==> src/rtl/mem_port_arbiter.sv <==
// mem_port_arbiter
//   Arbitrates the single port of the 1024x32 block RAM between three
//   requesters: instruction fetch (read-only), the bit-serial data path and
//   the debug/loader port. At most one grant per cycle. The winner drives the
//   RAM in the same cycle, and its rvalid strobe follows one cycle later.
//   A data access issued with data_lock=1 keeps the port for the data path
//   until a data access with data_lock=0, so sub-word read-modify-write
//   sequences cannot be interleaved with other requesters.
//
// Ports
//   clk, rst                        clock, synchronous active-high reset
//   fetch_req/addr -> fetch_gnt     fetch request, combinational grant
//   fetch_rvalid                    completion, one cycle after grant
//   data_req/lock/addr/wdata/we_mask -> data_gnt, data_rvalid
//   dbg_req/addr/wdata/we_mask      -> dbg_gnt,  dbg_rvalid
//   mem_en/addr/din/wr_mask         RAM command from the granted requester
//   mem_dout -> rdata               RAM read data, passed straight through
module mem_port_arbiter #(
  parameter int ADDR_WIDTH   = 10,
  parameter int DATA_WIDTH   = 32,
  parameter int STARVE_LIMIT = 8
) (
  input  logic                    clk,
  input  logic                    rst,
  input  logic                    fetch_req,
  input  logic [ADDR_WIDTH-1:0]   fetch_addr,
  output logic                    fetch_gnt,
  output logic                    fetch_rvalid,
  input  logic                    data_req,
  input  logic                    data_lock,
  input  logic [ADDR_WIDTH-1:0]   data_addr,
  input  logic [DATA_WIDTH-1:0]   data_wdata,
  input  logic [DATA_WIDTH/8-1:0] data_we_mask,
  output logic                    data_gnt,
  output logic                    data_rvalid,
  input  logic                    dbg_req,
  input  logic [ADDR_WIDTH-1:0]   dbg_addr,
  input  logic [DATA_WIDTH-1:0]   dbg_wdata,
  input  logic [DATA_WIDTH/8-1:0] dbg_we_mask,
  output logic                    dbg_gnt,
  output logic                    dbg_rvalid,
  output logic                    mem_en,
  output logic [ADDR_WIDTH-1:0]   mem_addr,
  output logic [DATA_WIDTH-1:0]   mem_din,
  output logic [DATA_WIDTH/8-1:0] mem_wr_mask,
  input  logic [DATA_WIDTH-1:0]   mem_dout,
  output logic [DATA_WIDTH-1:0]   rdata
);

  localparam int MASK_WIDTH = DATA_WIDTH / 8;
  localparam logic [3:0] STARVE_MAX = 4'(STARVE_LIMIT);

  typedef enum logic [0:0] {
    ST_OPEN   = 1'b0,
    ST_LOCKED = 1'b1
  } state_t;

  state_t     state_r;
  logic [3:0] starve_cnt_r;
  logic       fetch_rvalid_r;
  logic       data_rvalid_r;
  logic       dbg_rvalid_r;

  logic       fetch_gnt_s;
  logic       data_gnt_s;
  logic       dbg_gnt_s;
  logic       starved_s;

  assign starved_s = (starve_cnt_r == STARVE_MAX);

  // Grant selection: reset blocks everything, LOCKED admits only data,
  // otherwise starved fetch > dbg > data > fetch.
  always_comb begin
    fetch_gnt_s = 1'b0;
    data_gnt_s  = 1'b0;
    dbg_gnt_s   = 1'b0;
    if (rst) begin
      fetch_gnt_s = 1'b0;
    end else if (state_r == ST_LOCKED) begin
      data_gnt_s = data_req;
    end else if (fetch_req && starved_s) begin
      fetch_gnt_s = 1'b1;
    end else if (dbg_req) begin
      dbg_gnt_s = 1'b1;
    end else if (data_req) begin
      data_gnt_s = 1'b1;
    end else begin
      fetch_gnt_s = fetch_req;
    end
  end

  // RAM command mux; fetch is read-only so its mask and write data are zero.
  always_comb begin
    mem_addr    = {ADDR_WIDTH{1'b0}};
    mem_din     = {DATA_WIDTH{1'b0}};
    mem_wr_mask = {MASK_WIDTH{1'b0}};
    case ({dbg_gnt_s, data_gnt_s, fetch_gnt_s})
      3'b001: begin
        mem_addr = fetch_addr;
      end
      3'b010: begin
        mem_addr    = data_addr;
        mem_din     = data_wdata;
        mem_wr_mask = data_we_mask;
      end
      3'b100: begin
        mem_addr    = dbg_addr;
        mem_din     = dbg_wdata;
        mem_wr_mask = dbg_we_mask;
      end
      default: begin
        mem_addr    = {ADDR_WIDTH{1'b0}};
        mem_din     = {DATA_WIDTH{1'b0}};
        mem_wr_mask = {MASK_WIDTH{1'b0}};
      end
    endcase
  end

  // Lock state, fetch starvation counter and completion strobes.
  always_ff @(posedge clk) begin
    if (rst) begin
      state_r        <= ST_OPEN;
      starve_cnt_r   <= 4'd0;
      fetch_rvalid_r <= 1'b0;
      data_rvalid_r  <= 1'b0;
      dbg_rvalid_r   <= 1'b0;
    end else begin
      fetch_rvalid_r <= fetch_gnt_s;
      data_rvalid_r  <= data_gnt_s;
      dbg_rvalid_r   <= dbg_gnt_s;

      case (state_r)
        ST_OPEN: begin
          if (data_gnt_s && data_lock) begin
            state_r <= ST_LOCKED;
          end else begin
            state_r <= ST_OPEN;
          end
        end
        ST_LOCKED: begin
          if (data_gnt_s && !data_lock) begin
            state_r <= ST_OPEN;
          end else begin
            state_r <= ST_LOCKED;
          end
        end
        default: begin
          state_r <= ST_OPEN;
        end
      endcase

      // The counter is frozen while locked so fetch keeps its place in line.
      if (state_r == ST_LOCKED) begin
        starve_cnt_r <= starve_cnt_r;
      end else if (!fetch_req || fetch_gnt_s) begin
        starve_cnt_r <= 4'd0;
      end else if (starve_cnt_r != STARVE_MAX) begin
        starve_cnt_r <= starve_cnt_r + 4'd1;
      end else begin
        starve_cnt_r <= starve_cnt_r;
      end
    end
  end

  assign fetch_gnt = fetch_gnt_s;
  assign data_gnt  = data_gnt_s;
  assign dbg_gnt   = dbg_gnt_s;
  assign mem_en    = fetch_gnt_s | data_gnt_s | dbg_gnt_s;

  // A completion due in a reset cycle is dropped rather than delivered.
  assign fetch_rvalid = fetch_rvalid_r & ~rst;
  assign data_rvalid  = data_rvalid_r & ~rst;
  assign dbg_rvalid   = dbg_rvalid_r & ~rst;

  assign rdata = mem_dout;

endmodule

==> config.mk <==
export PLATFORM = asap7
export DESIGN_NAME = mem_port_arbiter
export DESIGN_NICKNAME = d
export VERILOG_FILES = /design/src/rtl/mem_port_arbiter.sv
export SDC_FILE = /design/constraint.sdc
export NUM_CORES = 1
export LEC_CHECK = 0
export ABC_AREA = 1
export BUFFER_PORTS_ARGS = -buffer_cell BUFx4_ASAP7_75t_R
export CAP_MARGIN = 20
export CORE_MARGIN = 2
export CORE_UTILIZATION = 30
export CORNER = BC
export DETAILED_ROUTE_END_ITERATION = 10
export HOLD_SLACK_MARGIN = 10.0
export PLACE_DENSITY = 0.8
export SLEW_MARGIN = 40
export SYNTH_ARGS = -nofsm -noshare
export SYNTH_HDL_FRONTEND = slang
export SYNTH_SLANG_ARGS = --single-unit
==> constraint.sdc <==
# times in ps, capacitances in fF
create_clock -name clk -period 189 [get_ports clk]
set_input_delay 28.35 -clock clk [delete_from_list [all_inputs] [get_ports clk]]
set_output_delay 28.35 -clock clk [all_outputs]
set_load 5 [all_outputs]
==> asap7_excerpts/config.mk <==
# Some lines of asap7/config.mk
# A value set with ?= is a default, which the design's own settings replace.
export DONT_USE_CELLS          = *x1p*_ASAP7* *xp*_ASAP7*
export DONT_USE_CELLS          += SDF* ICG*
export MIN_ROUTING_LAYER       ?= M2
export MIN_CLK_ROUTING_LAYER   ?= M4
export MAX_ROUTING_LAYER       ?= M7
==> asap7_excerpts/tech.lef <==
# Some lines of asap7/lef/asap7_tech_1x_201209.lef
LAYER M2
  TYPE ROUTING ;
  DIRECTION HORIZONTAL ;
  WIDTH 0.018 ;
  PITCH 0.045 0.036 ;
END M2
LAYER M3
  TYPE ROUTING ;
  DIRECTION VERTICAL ;
  PITCH 0.036 ;
  WIDTH 0.018 ;
END M3
LAYER M4
  TYPE ROUTING ;
  DIRECTION HORIZONTAL ;
  PITCH 0.048 ;
  WIDTH 0.024 ;
END M4
LAYER M5
  TYPE ROUTING ;
  DIRECTION VERTICAL ;
  PITCH 0.048 ;
  WIDTH 0.024 ;
END M5
LAYER M6
  TYPE ROUTING ;
  DIRECTION HORIZONTAL ;
  PITCH 0.064 ;
  WIDTH 0.032 ;
END M6
LAYER M7
  TYPE ROUTING ;
  DIRECTION VERTICAL ;
  PITCH 0.064 ;
  WIDTH 0.032 ;
  TYPE ROUTING ;
  DIRECTION VERTICAL ;
END M7
# Some lines of asap7/lef/asap7sc7p5t_28_R_1x_220121a.lef
SITE asap7sc7p5t
  CLASS CORE ;
  SIZE 0.054 BY 0.270 ;
END asap7sc7p5t
==> asap7_excerpts/setRC.tcl <==
# Some lines of asap7/setRC.tcl
# Resistance in kohm and capacitance in fF, per um of wire. Final timing uses extracted values instead.
set_layer_rc -layer M2 -resistance 4.62311E-02 -capacitance 1.84542E-01
set_layer_rc -layer M3 -resistance 3.63251E-02 -capacitance 1.53955E-01
set_layer_rc -layer M4 -resistance 2.03083E-02 -capacitance 1.89434E-01
set_layer_rc -layer M5 -resistance 1.93005E-02 -capacitance 1.71593E-01
set_layer_rc -layer M6 -resistance 1.18619E-02 -capacitance 1.76146E-01
set_layer_rc -layer M7 -resistance 1.25311E-02 -capacitance 1.47030E-01
set_wire_rc -signal -resistance 3.23151E-02 -capacitance 1.73323E-01
set_wire_rc -clock -resistance 5.13971E-02 -capacitance 1.44549E-01
==> asap7_excerpts/cells.lib <==
/* Excerpt of the cell library that the flow read, with its values unchanged. Cells: for some kinds
   of gate, the type with the most instances after synthesis (run 1). It also covers part of the
   worst setup path after layout (run 1). Delay tables are given for some arcs of that path. The
   other tables are samples, cut to their first index points. Units and nominal conditions, the same
   in each file, are given once. Everything else is left out. */
/* asap7/lib/NLDM/asap7sc7p5t_AO_RVT_FF_nldm_211120.lib.gz */
library (asap7sc7p5t_AO_RVT_FF_nldm_211120) {
  delay_model : table_lookup;
  capacitive_load_unit (1,ff);
  leakage_power_unit : "1pW";
  time_unit : "1ps";
  voltage_unit : "1V";
  input_threshold_pct_fall : 50;
  input_threshold_pct_rise : 50;
  nom_temperature : 0;
  nom_voltage : 0.77;
  output_threshold_pct_fall : 50;
  output_threshold_pct_rise : 50;
  slew_lower_threshold_pct_fall : 10;
  slew_lower_threshold_pct_rise : 10;
  slew_upper_threshold_pct_fall : 90;
  slew_upper_threshold_pct_rise : 90;
  operating_conditions (PVT_0P77V_0C) {
    process : 1;
    temperature : 0;
    voltage : 0.77;
  }
  lu_table_template (delay_template_7x7_x1) {
    variable_1 : input_net_transition;
    variable_2 : total_output_net_capacitance;
  }
  cell (AOI21x1_ASAP7_75t_R) {
    area : 0.11664;
    pin (Y) {
      direction : output;
      function : "(!A1 * !B) + (!A2 * !B)";
      timing () {
        related_pin : "A2";
        timing_sense : negative_unate;
        timing_type : combinational;
        cell_rise (delay_template_7x7_x1) {
          index_1 ("5, 10, 20, 40, 80, 160, 320");
          index_2 ("0.36, 0.72, 1.44, 2.88, 5.76, 11.52, 23.04");
          values ( \
            "6.61904, 7.57595, 9.43794, 13.1391, 20.4504, 35.0378, 64.2007", \
            "7.76555, 8.77546, 10.6628, 14.3608, 21.6687, 36.3202, 65.4578", \
            "9.39493, 10.5845, 12.7651, 16.7629, 24.143, 38.7732, 67.8957", \
            "11.7534, 13.1869, 15.8286, 20.4805, 28.7235, 43.594, 72.5818", \
            "15.2158, 17.0023, 20.3459, 26.1667, 36.0269, 52.7429, 82.5106", \
            "20.6427, 22.9044, 27.1395, 34.3163, 46.5634, 66.3428, 100.886", \
            "29.273, 32.1719, 37.6842, 47.0505, 62.379, 87.3435, 128.041" \
          );
        }
      }
    }
    pin (A1) {
      direction : input;
      capacitance : 1.23979;
      rise_capacitance : 1.22328;
      fall_capacitance : 1.23979;
    }
    pin (A2) {
      direction : input;
      capacitance : 1.08977;
      rise_capacitance : 1.08884;
      fall_capacitance : 1.08977;
    }
    pin (B) {
      direction : input;
      capacitance : 1.24162;
      rise_capacitance : 1.24162;
      fall_capacitance : 1.23913;
    }
  }
}
/* asap7/lib/NLDM/asap7sc7p5t_INVBUF_RVT_FF_nldm_220122.lib.gz */
library (asap7sc7p5t_INVBUF_RVT_FF_nldm_211120) {
  power_lut_template (power_template_7x7_x1) {
    variable_1 : input_transition_time;
    variable_2 : total_output_net_capacitance;
  }
  cell (BUFx2_ASAP7_75t_R) {
    area : 0.0729;
    leakage_power () {
      value : 86.9786;
    }
    pin (Y) {
      direction : output;
      function : "A";
      internal_power () {
        related_pin : "A";
        rise_power (power_template_7x7_x1) {
          index_1 ("5, 10");
          index_2 ("1.44, 2.88");
          values ( \
            "0.225307, 0.235589", \
            "0.218563, 0.227516" \
          );
        }
      }
    }
    pin (A) {
      direction : input;
      capacitance : 0.577042;
      rise_capacitance : 0.577042;
      fall_capacitance : 0.576706;
    }
  }
}
/* asap7/lib/NLDM/asap7sc7p5t_SIMPLE_RVT_FF_nldm_211120.lib.gz */
library (asap7sc7p5t_SIMPLE_RVT_FF_nldm_250407) {
  power_lut_template (power_template_7x7) {
    variable_1 : input_transition_time;
    variable_2 : total_output_net_capacitance;
  }
  cell (AND3x1_ASAP7_75t_R) {
    area : 0.08748;
    cell_leakage_power : 64.4823;
    leakage_power () {
      value : 64.4823;
    }
    pin (Y) {
      direction : output;
      function : "(A * B * C)";
      internal_power () {
        related_pin : "C";
        rise_power (power_template_7x7) {
          index_1 ("5, 10, 20");
          index_2 ("0.72, 1.44");
          values ( \
            "0.362125, 0.371959", \
            "0.351447, 0.361175", \
            "0.34154, 0.347904" \
          );
        }
      }
    }
    pin (A) {
      direction : input;
      capacitance : 0.653322;
      rise_capacitance : 0.652422;
      fall_capacitance : 0.653322;
    }
    pin (B) {
      direction : input;
      capacitance : 0.612447;
      rise_capacitance : 0.612447;
      fall_capacitance : 0.601276;
    }
    pin (C) {
      direction : input;
      capacitance : 0.645417;
      rise_capacitance : 0.645417;
      fall_capacitance : 0.633478;
    }
  }
  cell (NAND2x1_ASAP7_75t_R) {
    area : 0.08748;
    cell_leakage_power : 73.0228;
    leakage_power () {
      value : 73.0228;
    }
    pin (Y) {
      direction : output;
      function : "(!A) + (!B)";
    }
    pin (A) {
      direction : input;
      capacitance : 1.07898;
      rise_capacitance : 1.07898;
      fall_capacitance : 1.04531;
    }
    pin (B) {
      direction : input;
      capacitance : 1.08055;
      rise_capacitance : 1.07894;
      fall_capacitance : 1.08055;
    }
  }
}
/* asap7/lib/NLDM/asap7sc7p5t_SEQ_RVT_FF_nldm_220123.lib */
library (asap7sc7p5t_SEQ_RVT_FF_nldm_220123) {
  lu_table_template (delay_template_7x7) {
    variable_1 : input_net_transition;
    variable_2 : total_output_net_capacitance;
  }
  cell (DFFHQNx2_ASAP7_75t_R) {
    area : 0.30618;
    pin (QN) {
      direction : output;
      function : "IQN";
      timing () {
        related_pin : "CLK";
        timing_sense : non_unate;
        timing_type : rising_edge;
        cell_fall (delay_template_7x7) {
          index_1 ("5, 10, 20, 40, 80, 160, 320");
          index_2 ("1.44, 2.88, 5.76, 11.52, 23.04, 46.08, 92.16");
          values ( \
            "39.9083, 43.9944, 50.5164, 60.307, 76.102, 104.324, 158.391", \
            "41.4538, 45.5373, 52.0612, 61.8517, 77.669, 105.848, 159.919", \
            "44.188, 48.2708, 54.794, 64.5851, 80.403, 108.583, 162.654", \
            "48.1432, 52.2227, 58.7419, 68.5314, 84.3531, 112.534, 166.609", \
            "53.3144, 57.3981, 63.9267, 73.7042, 89.5405, 117.754, 171.809", \
            "59.9845, 64.0592, 70.5744, 80.354, 96.1821, 124.364, 178.501", \
            "68.22, 72.2877, 78.7983, 88.5969, 104.403, 132.608, 186.727" \
          );
        }
      }
    }
    pin (CLK) {
      direction : input;
      capacitance : 0.521959;
      rise_capacitance : 0.517415;
      fall_capacitance : 0.521959;
    }
    pin (D) {
      direction : input;
      capacitance : 0.621553;
      rise_capacitance : 0.621553;
      fall_capacitance : 0.619432;
    }
    ff (IQN,IQNN) {
      clocked_on : "CLK";
      next_state : "!D";
    }
  }
}
* Use of the excerpt's cells after synthesis (run 1) *
instances and area
  library cell                   number  area (sq um)
  AND3x1                         36      3.149
  BUFx2                          36      2.624
  NAND2x1                        28      2.449
  AOI21x1                        9       1.050
  types not in the excerpt (19)  102     11.708
  total                          211     20.981

* Cell delays on the worst setup path of the routed design (run 1) *
With extracted wires. A load is pins plus wire; the timer also models wire resistance, so a delay can differ from the table's value at that load.

launch
  path type = reg-to-output
  clock arrival at the launching flip-flop = 28.1 ps

arc by arc
  library cell  timing arc  transitions   wire delay to the input (ps)  input slew (ps)  load (fF)  arc delay (ps)
  DFFHQNx2      CLK to QN   rise to fall  0.0                           12.7             3.04       46.6
  NAND2x2       B to Y      fall to rise  0.2                           21.4             3.01       13.4
  NOR2x2        B to Y      rise to fall  0.2                           17.6             3.01       11.1
  NAND2x2       B to Y      fall to rise  0.2                           16.1             4.00       13.4
  NAND2x1       B to Y      rise to fall  0.4                           17.9             1.96       10.8
  AOI21x1       A2 to Y     fall to rise  0.1                           14.4             4.86       20.3
  BUFx6f        A to Y      rise to rise  0.2                           34.1             11.80      21.0
  NAND2x1       B to Y      rise to fall  3.7                           20.4             2.31       12.3
  NAND2x2       B to Y      fall to rise  0.2                           16.4             0.88       8.3
  BUFx4         A to Y      rise to rise  0.1                           11.8             5.85       22.4

end of the path
  arrival = 214.1 ps
  required time = 160.6 ps
  path slack = -53.4 ps

==> key figures, run 1 <==
Drt
  – DR WL M4: ~130 microns
  – DR pass1 iterations: 2
  – Wl on M2: roughly 290 microns
  – Final ANT Viol Nets: 0
  – First DRT Iteration DRCs: 31
  – Routed wire length: 969 microns
  – Routed vias/inst: just over 6
  – Wire length on M3: between 300 and 400 microns
  – Routed length per instance: ~2.3 microns
  – Via count: ~2.5k
  – Drt drc: 0

Cells and area
  – Fin util: ~60%
  – Nets: 498
  – Non-Filler Instances: about 420
  – Area delta synth->final: 96.7%
  – Ant. Diodes: 0
  – Share of post-route cells with drive strength above 1: between 60% and 70%

Timing
  – Final setup margin: -53.4 ps
  – Slew HR: between 80% and 90%
  – Final hold violations: 0
  – Achievable frequency: slightly above 4000 MHz
  – Tcrit/Tclk final: 128%
  – Final Critical Period: ~240 ps
  – Final setup fails: 50
  – Least-Margin Pin Slew: between 60 and 70 ps
  – Fin Clk Skew: 1.94 ps
  – Max Slew Vio Count: 0
  – Fin Setup TNS: -2262 ps
  – RSZ-0062 raised after global routing: true

Placement
  – Post-detail-place hpwl: between 800 and 900 microns
  – IO Port Bufs: 160
  – Placed instance count: between 400 and 500
  – RePlAce Congestion: about 0.56

Hold path
  – Hold path startpoint: data_lock
  – Hold Crit Depth: 3
  – Hold crit path type: in2reg
  – Hold Path Sink: state_r

Clock network
  – CTS buffer count: 3
  – H-tree levels: 1
  – Skew-Pair Late Insertion Delay: 28 ps
  – CTS clock-pin slew for the worst setup and hold paths: around 13 ps
  – CTS tree: built
  – Clock root buffer: BUFx2
  – Clk buf depth: 2
  – Clock sink count: 8

Synthesis
  – Synth unique cells: 23
  – Post-Syn Nets: ~350
  – Synth top area share: between 10% and 20%
  – Seq/Total Area, Yosys: about 11%
  – Synth Cell Area: 21.0 sq um
  – Synth area leader: AND3x1
  – Flops & latches, synth: 8
  – Mapped Cells: 211
  – YS warnings: 1
  – Mapped Avg Cell Area: ~0.099 sq um
  – Area contributors post-synth: AND3x1, BUFx2, NAND2x1

Critical path
  – Req. time, crit path: approximately 160 ps
  – Critical path arrival: approximately 210 ps
  – CP Max Fanout: 10
  – CP Class: reg2out
  – Worst R2R Path Depth: 8
  – Startpoint Class: flop
  – Worst flop-to-flop path startpoint: starve_cnt_r[0]
  – Worst r2r dst: state_r
  – Crit path capture type: output port
  – Setup slack, reg-to-reg: about 17 ps

Outcome
  – Failing checks: negative setup slack
  – Status: finished, violations left

GRT
  – Total GRT Usage: 7.28%
  – Vias in the first global route: between 2k and 3k
  – Largest net degree at the start of global routing: 38
  – First-pass GRT wire length: about 1400 microns
  – Overflow after GRT: 0

Floorplanning
  – Core area: ~67 sq um
  – Die W: 12.4 microns
  – Full die area: roughly 150 sq um
  – Row count: 30
  – Ports: around 230
  – Initial Util: between 30% and 40%
  – Die H: roughly 12 microns

Pwr
  – Leakage power: around 32 nW
  – Peak VDD IR: approximately 0.0024 V
  – PD cells: a little over 10000 mW/mm^2

Job
  – Max-cap viol count: 0
==> where the power goes <==
group          leakage (nW)  internal, mW  switching (mW)
registers              1.35        0.0666         0.00174
clock network         0.174        0.0279          0.0232
logic                  30.6         0.177           0.123
==> Yosys cell counts <==
master,count
AND2x2,3
AND3x1,36
AO21x1,26
AO21x2,10
AOI21x1,9
AOI22x1,10
BUFx2,36
BUFx3,8
BUFx4f,2
BUFx6f,2
DFFHQNx1,8
INVx1,8
INVx3,1
NAND2x1,28
NAND2x2,3
NAND3x1,2
NOR2x1,10
NOR2x2,1
OAI21x1,3
OR2x2,1
OR3x1,2
XNOR2x2,1
XOR2x2,1
==> sequential cells by signal, summed over array words and instances, names as in the netlist <==
signal / cells
data_rvalid_r: 1
starve_cnt_r: 4
dbg_rvalid_r: 1
state_r: 1
fetch_rvalid_r: 1
==> placed cells by master (no fill, tap or decap) <==
cell,count
XOR2x2,1
NOR2x1,10
OR3x2,1
NAND2x2,13
OR3x1,1
AO21x1,8
BUFx3,22
NOR2x2,1
BUFx6f,49
AND3x1,36
NAND3x1,2
OAI21x1,3
AO21x2,28
INVx3,1
AND2x2,3
AOI21x1,9
DFFHQNx2,1
BUFx2,4
OR2x2,1
AOI22x1,10
BUFx4f,1
BUFx4,118
XNOR2x2,1
INVx1,8
NAND2x1,18
DFFHQNx1,7
==> how the worst max path moves through the flow <==
stage                        to  slack [ps]             from
detailed placement  mem_addr[5]         -20  starve_cnt_r[0]
CTS                 mem_addr[1]         -51  starve_cnt_r[0]
global placement    mem_addr[5]         -17  starve_cnt_r[0]
finish              mem_addr[9]         -53  starve_cnt_r[0]
floorplan           mem_din[10]         -16  starve_cnt_r[1]
global route        mem_addr[6]         -60  starve_cnt_r[0]
==> critical path, cell delays in order, from the launching register on <==
cell	delay (ps)
DFFHQNx2	47
NAND2x2	13
NOR2x2	11
NAND2x2	13
NAND2x1	11
AOI21x1	20
BUFx6f	21
NAND2x1	12
NAND2x2	8
BUFx4	22
==> what timing repair did <==
item	CTS	global route
hold buffers	0	0
hold endpoints to repair	0	0
endpoints found under the setup margin	50	50
pin swaps	1	1
setup buffers	1	4
cloned	2	1
resized for setup	69	23
==> kinds of logic (layout without fill, tap and decap cells) <==
group                  Yosys count  in the layout  share of synthesized area (%)
XOR/XNOR                         2              2                           1.53
AND/OR/NAND/NOR                 86             86                           37.7
buffers and inverters           57            203                           20.4
AO/OA/AOI/OAI                   58             58                           29.3
flip-flops                       8              8                           11.1
==> routing by layer <==
metal	global-route usage [%]	part of all wire (%)
M2	13.2	30
M3	12.4	38
M4	3.79	13
M5	6.62	19
M6	0.570	0.62
M7	0	0
==> cell type report <==
class	count	area [sq um]
Fill cell	354	25.6
Timing Repair Buffer	190	21.2
Multi-Input combinational cell	146	15.2
Sequential cell	8	2.35
Tap cell	60	1.75
Inverter	9	0.423
Clock buffer	4	0.292
==> through the flow <==
step | setup slack [ps] | total power, mW | cell area, sq um | hold slack (ps)
floorplan | -16.3 | 0.238 | 21.8 | 33.0
global placement | -16.8 | 0.342 | 38.1 | 51.8
detailed placement | -19.5 | 0.343 | 38.1 | 52.4
CTS | -50.9 | 0.414 | 40.3 | 21.9
global route | -59.8 | 0.431 | 41.3 | 21.5
finish | -53.4 | 0.420 | 41.3 | 22.1
(Power assumes the default switching activity.)
==> run 2, diff against run 1 <==
Settings changed: CELL_PAD_IN_SITES_DETAIL_PLACEMENT set to 0, CELL_PAD_IN_SITES_GLOBAL_PLACEMENT set to 1, CORE_UTILIZATION 30 to 19, PLACE_DENSITY 0.8 to 0.82.
==> run 2 against run 1 <==
Against the previous run:
- the run still ends with negative setup slack unresolved
- register-to-register slack better by 5 ps
- cell count rose by 4.1%
- sequential share of layout area decreased by 0.27 points
- largest cell class unchanged
- combinational power up 3%
- first-iteration DRC count grew 55%
- worst setup slack gained 2.4 ps
- clock power barely moved
==> key figures, run 2 (synthesis gave the netlist of run 1 again) <==
Pwr
  – Final Power: 427 uW (+1.9%)
  – Clk pwr share: 11.9% (-0.3 points)
  – Share of total power in sequential cells: 16.0% (-0.3 points)
  – Leakage power: 35.2 nW (+9.7%)
  – Gate power share: 72.1% (+0.6 points)
  – P_int: 277 uW (+1.8%)
  – Switching part of the total: 35.3% (+0.041 points)
  – PD cells: 9870 mW/mm^2 (-2.9%)
  – Peak VDD IR: 0.00216 V (-11%)
  – Net Sw Power: 151 uW (+2.0%)

Cells and area
  – Commonest cells after routing, fill and taps aside: BUFx4, BUFx6f, AND3x1
  – Biggest register: starve_cnt_r
  – Share of post-route cells with drive strength above 1: 70.4% (+1.8 points)
  – Nets: 499 (+0.20%)
  – Final instance area: 43.3 sq um (+4.9%)
  – Fin util: 40.5% (-21 points)
  – Max FFs per register: 4 (unchanged)
  – Most common library cell in the layout ignoring fill and taps: BUFx4
  – # fillers: 532 (+50%)
  – Ant. Diodes: 0 (unchanged)
  – Area delta synth->final: 106%
  – Non-Filler Instances: 434 (+4.1%)

Timing
  – RSZ-0062 raised after global routing: true
  – Final Critical Period: 240 ps (-2.39 ps)
  – Fin Setup TNS: -2313 ps (-51.4 ps)
  – Final hold violations: 0 (unchanged)
  – Hold slack: 21.8 ps (-0.328 ps)
  – Tcrit/Tclk final: 127% (-1.3 points)
  – Fin Clk Skew: 1.78 ps (-0.151 ps)
  – Final setup margin: -51.0 ps (+2.39 ps)
  – Max Slew Vio Count: 0 (unchanged)
  – Final setup fails: 50 (unchanged)
  – Least-Margin Pin Slew: 38.9 ps (-24.1 ps)
  – Slew HR: 87.8% (+7.5 points)
  – Achievable frequency: 4170 MHz (+1.0%)

Placement
  – Placed instance count: 421 (+4.0%)
  – Post-detail-place hpwl: 852 microns (+4.1%)
  – Setup WS pre-CTS: -19.3 ps (+0.199 ps)
  – IO Port Bufs: 160 (unchanged)
  – Post-DP Area: 38.6 sq um (+1.2%)
  – RePlAce Congestion: 0.515 (-8.2%)

Floorplanning
  – Die H: 14.5 microns (+17%)
  – Die W: 14.5 microns (+17%)
  – Core area: 107 sq um (+60%)
  – Initial Util: 19.6% (-12 points)
  – Row count: 38 (+27%)
  – Ports: 225 (unchanged)
  – Full die area: 210 sq um (+38%)

GRT
  – First-pass GRT wire length: 1410 microns (-0.14%)
  – Total GRT Usage: 5.29% (-2.0 points)
  – Vias in the first global route: 2507 (-1.0%)
  – Top Usage Layer GRT: M2
  – Largest net degree at the start of global routing: 23 (-39%)
  – M3 GRT Util: 8.81% (-3.6 points)
  – Overflow after GRT: 0 (unchanged)
  – M4 global-route usage: 2.61% (-1.2 points)
  – M2 GRT Util: 9.44% (-3.7 points)

Hold path
  – Hold Path Sink: state_r
  – Hold crit path type: in2reg
  – Hold path startpoint: data_lock
  – Hold Crit Depth: 3 (unchanged)

Clock network
  – Clock sink count: 8 (unchanged)
  – CTS buffer count: 3 (unchanged)
  – CTS clock-pin slew for the worst setup and hold paths: 12 ps (about the same)
  – CTS tree: built
  – Clk buf depth: 2 (unchanged)
  – Skew-Pair Late Insertion Delay: 28 ps (about the same)
  – H-tree levels: 1 (unchanged)
  – Clock root buffer: BUFx2

Drt
  – Drt drc: 0 (unchanged)
  – Via count: 2550 (+0.87%)
  – First DRT Iteration DRCs: 48 (+55%)
  – Routed length per instance: 2.28 microns (-1.7%)
  – Routed wire length: 991 microns (+2.3%)
  – Final ANT Viol Nets: 0 (unchanged)
  – Routed vias/inst: 5.88 (-3.1%)
  – DR pass1 iterations: 3 (+1)

Outcome
  – Failing checks: negative setup slack
  – Status: finished, violations left

Critical path
  – CP Class: reg2out
  – Crit path launch: starve_cnt_r[0]
  – CP peak stage delay: 46 ps (about the same)
  – Req. time, crit path: 161 ps (about the same)
  – Worst R2R Path Depth: 9 (+1)
  – Slowest-stage cell, CP: DFFHQNx2
  – Crit path cell chain: NAND2x2 -> NOR2x2 -> NAND2x2 -> BUFx6f -> BUFx6f -> AOI21x1 -> BUFx6f -> OR3x2 -> BUFx6f
  – Crit path capture type: output port
  – Setup slack, reg-to-reg: 22 ps (+5 ps)
  – Critical path arrival: 212 ps (-2 ps)
  – CP Max Fanout: 6 (-4)
  – Startpoint Class: flop
  – Worst flop-to-flop path startpoint: starve_cnt_r[0]
  – Worst r2r dst: state_r
  – Critical path's most frequent cell: BUFx6f

Job
  – Max-cap viol count: 0 (unchanged)
run 2: cell types whose count changed in the layout (fill, tap and decap cells not counted), sizes merged:
cell	previous run	this run
BUF	194	195
run 2: final cells by class:
class / count / area [sq um] / area share (%)
Timing Repair Buffer: 191 / 22.4 / 51.6
Multi-Input combinational cell: 146 / 15.7 / 36.2
Sequential cell: 8 / 2.35 / 5.42
Tap cell: 76 / 2.22 / 5.12
Inverter: 9 / 0.423 / 0.976
Clock buffer: 4 / 0.292 / 0.673
run 2: how the worst max path moves through the flow:
stage	cells after the start	slack (ps)	to
floorplan	8	-16	mem_din[10]
global placement	9	-17	mem_addr[4]
detailed placement	9	-19	mem_addr[9]
CTS	9	-52	mem_addr[9]
global route	9	-58	mem_en
finish	9	-51	mem_en
run 2: repair_timing:
| action | 4_1_cts | 5_1_grt |
|---|---|---|
| setup buffers | 0 | 6 |
| setup endpoints to repair | 50 | 50 |
| pin swaps | 0 | 46 |
| cloned | 1 | 2 |
| resized for setup | 83 | 41 |
| hold buffers | 0 | 0 |
run 2: routing by layer:
metal,routed length [microns],part of all wire (%),vias to the layer above
M6,7,0.71,2
M3,389,39,201
M5,178,18,16
M7,0,0,-
M4,108,11,161
M2,307,31,1193
M1,-,-,977
run 2: worst max-delay path: cells and delay by family, from the launching register on:
| kind | cells | cell delay [ps] |
|---|---|---|
| AND/OR/NAND/NOR | 4 | 64 |
| AO/OA/AOI/OAI | 1 | 11 |
| buffers and inverters | 4 | 59 |
| flip-flops | 1 | 46 |
run 2: power by group through the flow:
stage          sequential (mW)  clock, mW  combinational, mW
5_1_grt                 0.0683     0.0554              0.319
3_3_place_gp            0.0701          0              0.274
3_5_place_dp            0.0702          0              0.275
6_report                0.0683     0.0509              0.308
4_1_cts                 0.0683     0.0519              0.297
2_1_floorplan           0.0710          0              0.167
==> run 3, diff against run 2 <==
Settings changed: SKIP_LAST_GASP set to 1.
==> run 3 against run 2 <==
Against the previous run:
- cell count grew 0.46%
- first-iteration DRC count grew 58%
- critical path type unchanged
- the run still ends with negative setup slack unresolved
- worst setup slack worse by 1.1 ps
- global-route usage barely moved
- core utilization shrank 1.8 points
- wire length increased by 1.5%
- non-clock buffer count is 1 higher
- die area did not move
==> key figures, run 3 (synthesis gave the netlist of run 1 again) <==
Placement
  – Placed instance count: 421 (unchanged)
  – IO Port Bufs: 160 (unchanged)
  – RePlAce Congestion: 0.515 (unchanged)
  – Post-detail-place hpwl: 852 microns (unchanged)
  – Setup WS pre-CTS: -19.3 ps (unchanged)
  – Post-DP Area: 38.6 sq um (unchanged)

Floorplanning
  – Die W: 14.5 microns (unchanged)
  – Ports: 225 (unchanged)
  – Row count: 38 (unchanged)
  – Full die area: 210 sq um (unchanged)
  – Core area: 107 sq um (unchanged)
  – Initial Util: 19.6% (unchanged)
  – Die H: 14.5 microns (unchanged)

GRT
  – M3 GRT Util: 8.77% (-0.043 points)
  – First-pass GRT wire length: 1410 microns (-0.50%)
  – Overflow after GRT: 0 (unchanged)
  – Top Usage Layer GRT: M2
  – Largest net degree at the start of global routing: 23 (unchanged)
  – Total GRT Usage: 5.25% (-0.039 points)
  – M2 GRT Util: 9.22% (-0.21 points)
  – M4 global-route usage: 2.67% (+0.056 points)
  – Vias in the first global route: 2507 (unchanged)

Pwr
  – Clk pwr share: 12.4% (+0.5 points)
  – PD cells: 9910 mW/mm^2 (+0.38%)
  – Net Sw Power: 145 uW (-3.8%)
  – Switching part of the total: 35.3% (+0.073 points)
  – Leakage power: 31.5 nW (-11%)
  – Final Power: 410 uW (-4.0%)
  – Share of total power in sequential cells: 16.7% (+0.7 points)
  – Gate power share: 70.9% (-1.2 points)
  – P_int: 265 uW (-4.2%)
  – Peak VDD IR: 0.00206 V (-4.4%)

Timing
  – Final setup margin: -52.1 ps (-1.06 ps)
  – Hold slack: 21.8 ps (-0.0312 ps)
  – Least-Margin Pin Slew: 38.7 ps (-0.180 ps)
  – Fin Clk Skew: 1.78 ps (-0.00787 ps)
  – Final Critical Period: 241 ps (+1.06 ps)
  – Final setup fails: 50 (unchanged)
  – Slew HR: 87.9% (about the same)
  – RSZ-0062 raised after global routing: true
  – Final hold violations: 0 (unchanged)
  – Max Slew Vio Count: 0 (unchanged)
  – Achievable frequency: 4150 MHz (-0.44%)
  – Fin Setup TNS: -2416 ps (-102 ps)
  – Tcrit/Tclk final: 128% (+0.56 points)

Clock network
  – CTS clock-pin slew for the worst setup and hold paths: 12 ps (about the same)
  – CTS buffer count: 3 (unchanged)
  – Skew-Pair Late Insertion Delay: 28 ps (about the same)
  – Clock root buffer: BUFx2
  – H-tree levels: 1 (unchanged)
  – CTS tree: built
  – Clock sink count: 8 (unchanged)
  – Clk buf depth: 2 (unchanged)

Job
  – Max-cap viol count: 0 (unchanged)

Cells and area
  – Most common library cell in the layout ignoring fill and taps: BUFx4
  – Biggest register: starve_cnt_r
  – Nets: 501 (+0.40%)
  – Share of post-route cells with drive strength above 1: 68.9% (-1.5 points)
  – Max FFs per register: 4 (unchanged)
  – Area delta synth->final: 97.3%
  – Commonest cells after routing, fill and taps aside: BUFx4, AND3x1, AO21x2
  – Ant. Diodes: 0 (unchanged)
  – Non-Filler Instances: 436 (+0.46%)
  – Final instance area: 41.4 sq um (-4.4%)
  – Fin util: 38.7% (-1.8 points)

Hold path
  – Hold crit path type: in2reg

Drt
  – DR pass1 iterations: 2 (-1)
  – Routed length per instance: 2.31 microns (+1.0%)
  – Routed vias/inst: 5.94 (+1.0%)
  – Final ANT Viol Nets: 0 (unchanged)
  – First DRT Iteration DRCs: 76 (+58%)
  – Drt drc: 0 (unchanged)
  – DR WL M4: 111 microns (+2.8%)
  – Wire length on M3: 401 microns (+3.1%)
  – Routed wire length: 1010 microns (+1.5%)
  – Via count: 2588 (+1.5%)
  – Wl on M2: 309 microns (+0.65%)

Critical path
  – CP Class: reg2out
  – Critical path arrival: 213 ps (about the same)
  – Req. time, crit path: 161 ps (about the same)
  – CP Max Fanout: 6 (unchanged)
  – Crit path capture type: output port
  – Startpoint Class: flop

Outcome
  – Failing checks: negative setup slack
  – Status: finished, violations left
run 3: changes by cell type in the layout (fill, tap and decap cells not counted):
cell	delta
AND2x4	+1
BUFx4f	+3
BUFx6f	-38
BUFx12f	-1
BUFx4	+35
NAND2x1	+6
BUFx3	+2
NAND2x2	-6
run 3: per-layer routing:
layer / part of all wire [%] / up-vias
M1: - / 982
M2: 31 / 1221
M3: 40 / 211
M4: 11 / 158
M5: 17 / 16
M6: 0.70 / 0
M7: 0 / -
run 3: path summary, 6_finish.rpt:
path | end | startpoint | depth (start not counted) | slack, ps
worst max-delay path | mem_en | starve_cnt_r[0] | 9 | -52
worst min-delay path | state_r | data_lock | 3 | 22
worst max register to register | state_r | starve_cnt_r[0] | 9 | 20
worst min register to register | data_rvalid_r | state_r | 2 | 58
run 3: final cells by class:
type | count | area [sq um]
flip-flops and latches | 8 | 2.35
inverters | 9 | 0.423
clock buffers | 4 | 0.292
fillers | 542 | 65.5
multi-input cells | 147 | 15.5
repair buffers | 192 | 20.6
well taps | 76 | 2.22
run 3: worst max-delay path, cell delays in order (launching register included):
cell and delay (ps):
DFFHQNx2 46, NAND2x2 15, NOR2x2 11, NAND2x2 13
BUFx6f 15, BUFx6f 11, AOI21x1 11, BUFx6f 19
OR3x2 25, BUFx6f 14
run 3: power groups by stage:
stage	Combinational, mW	Clock [mW]	Sequential [mW]
floorplan	0.167	0	0.0710
global placement	0.274	0	0.0701
detailed placement	0.275	0	0.0702
CTS	0.276	0.0519	0.0683
global route	0.301	0.0554	0.0683
finish	0.291	0.0510	0.0683
run 3: what timing repair did:
item / CTS / global route
resized for setup: 2 / 43
hold buffers: 0 / 0
setup endpoints to repair: 50 / 50
pin swaps: 0 / 20
gates cloned: 1 / 4
setup buffers: 0 / 6
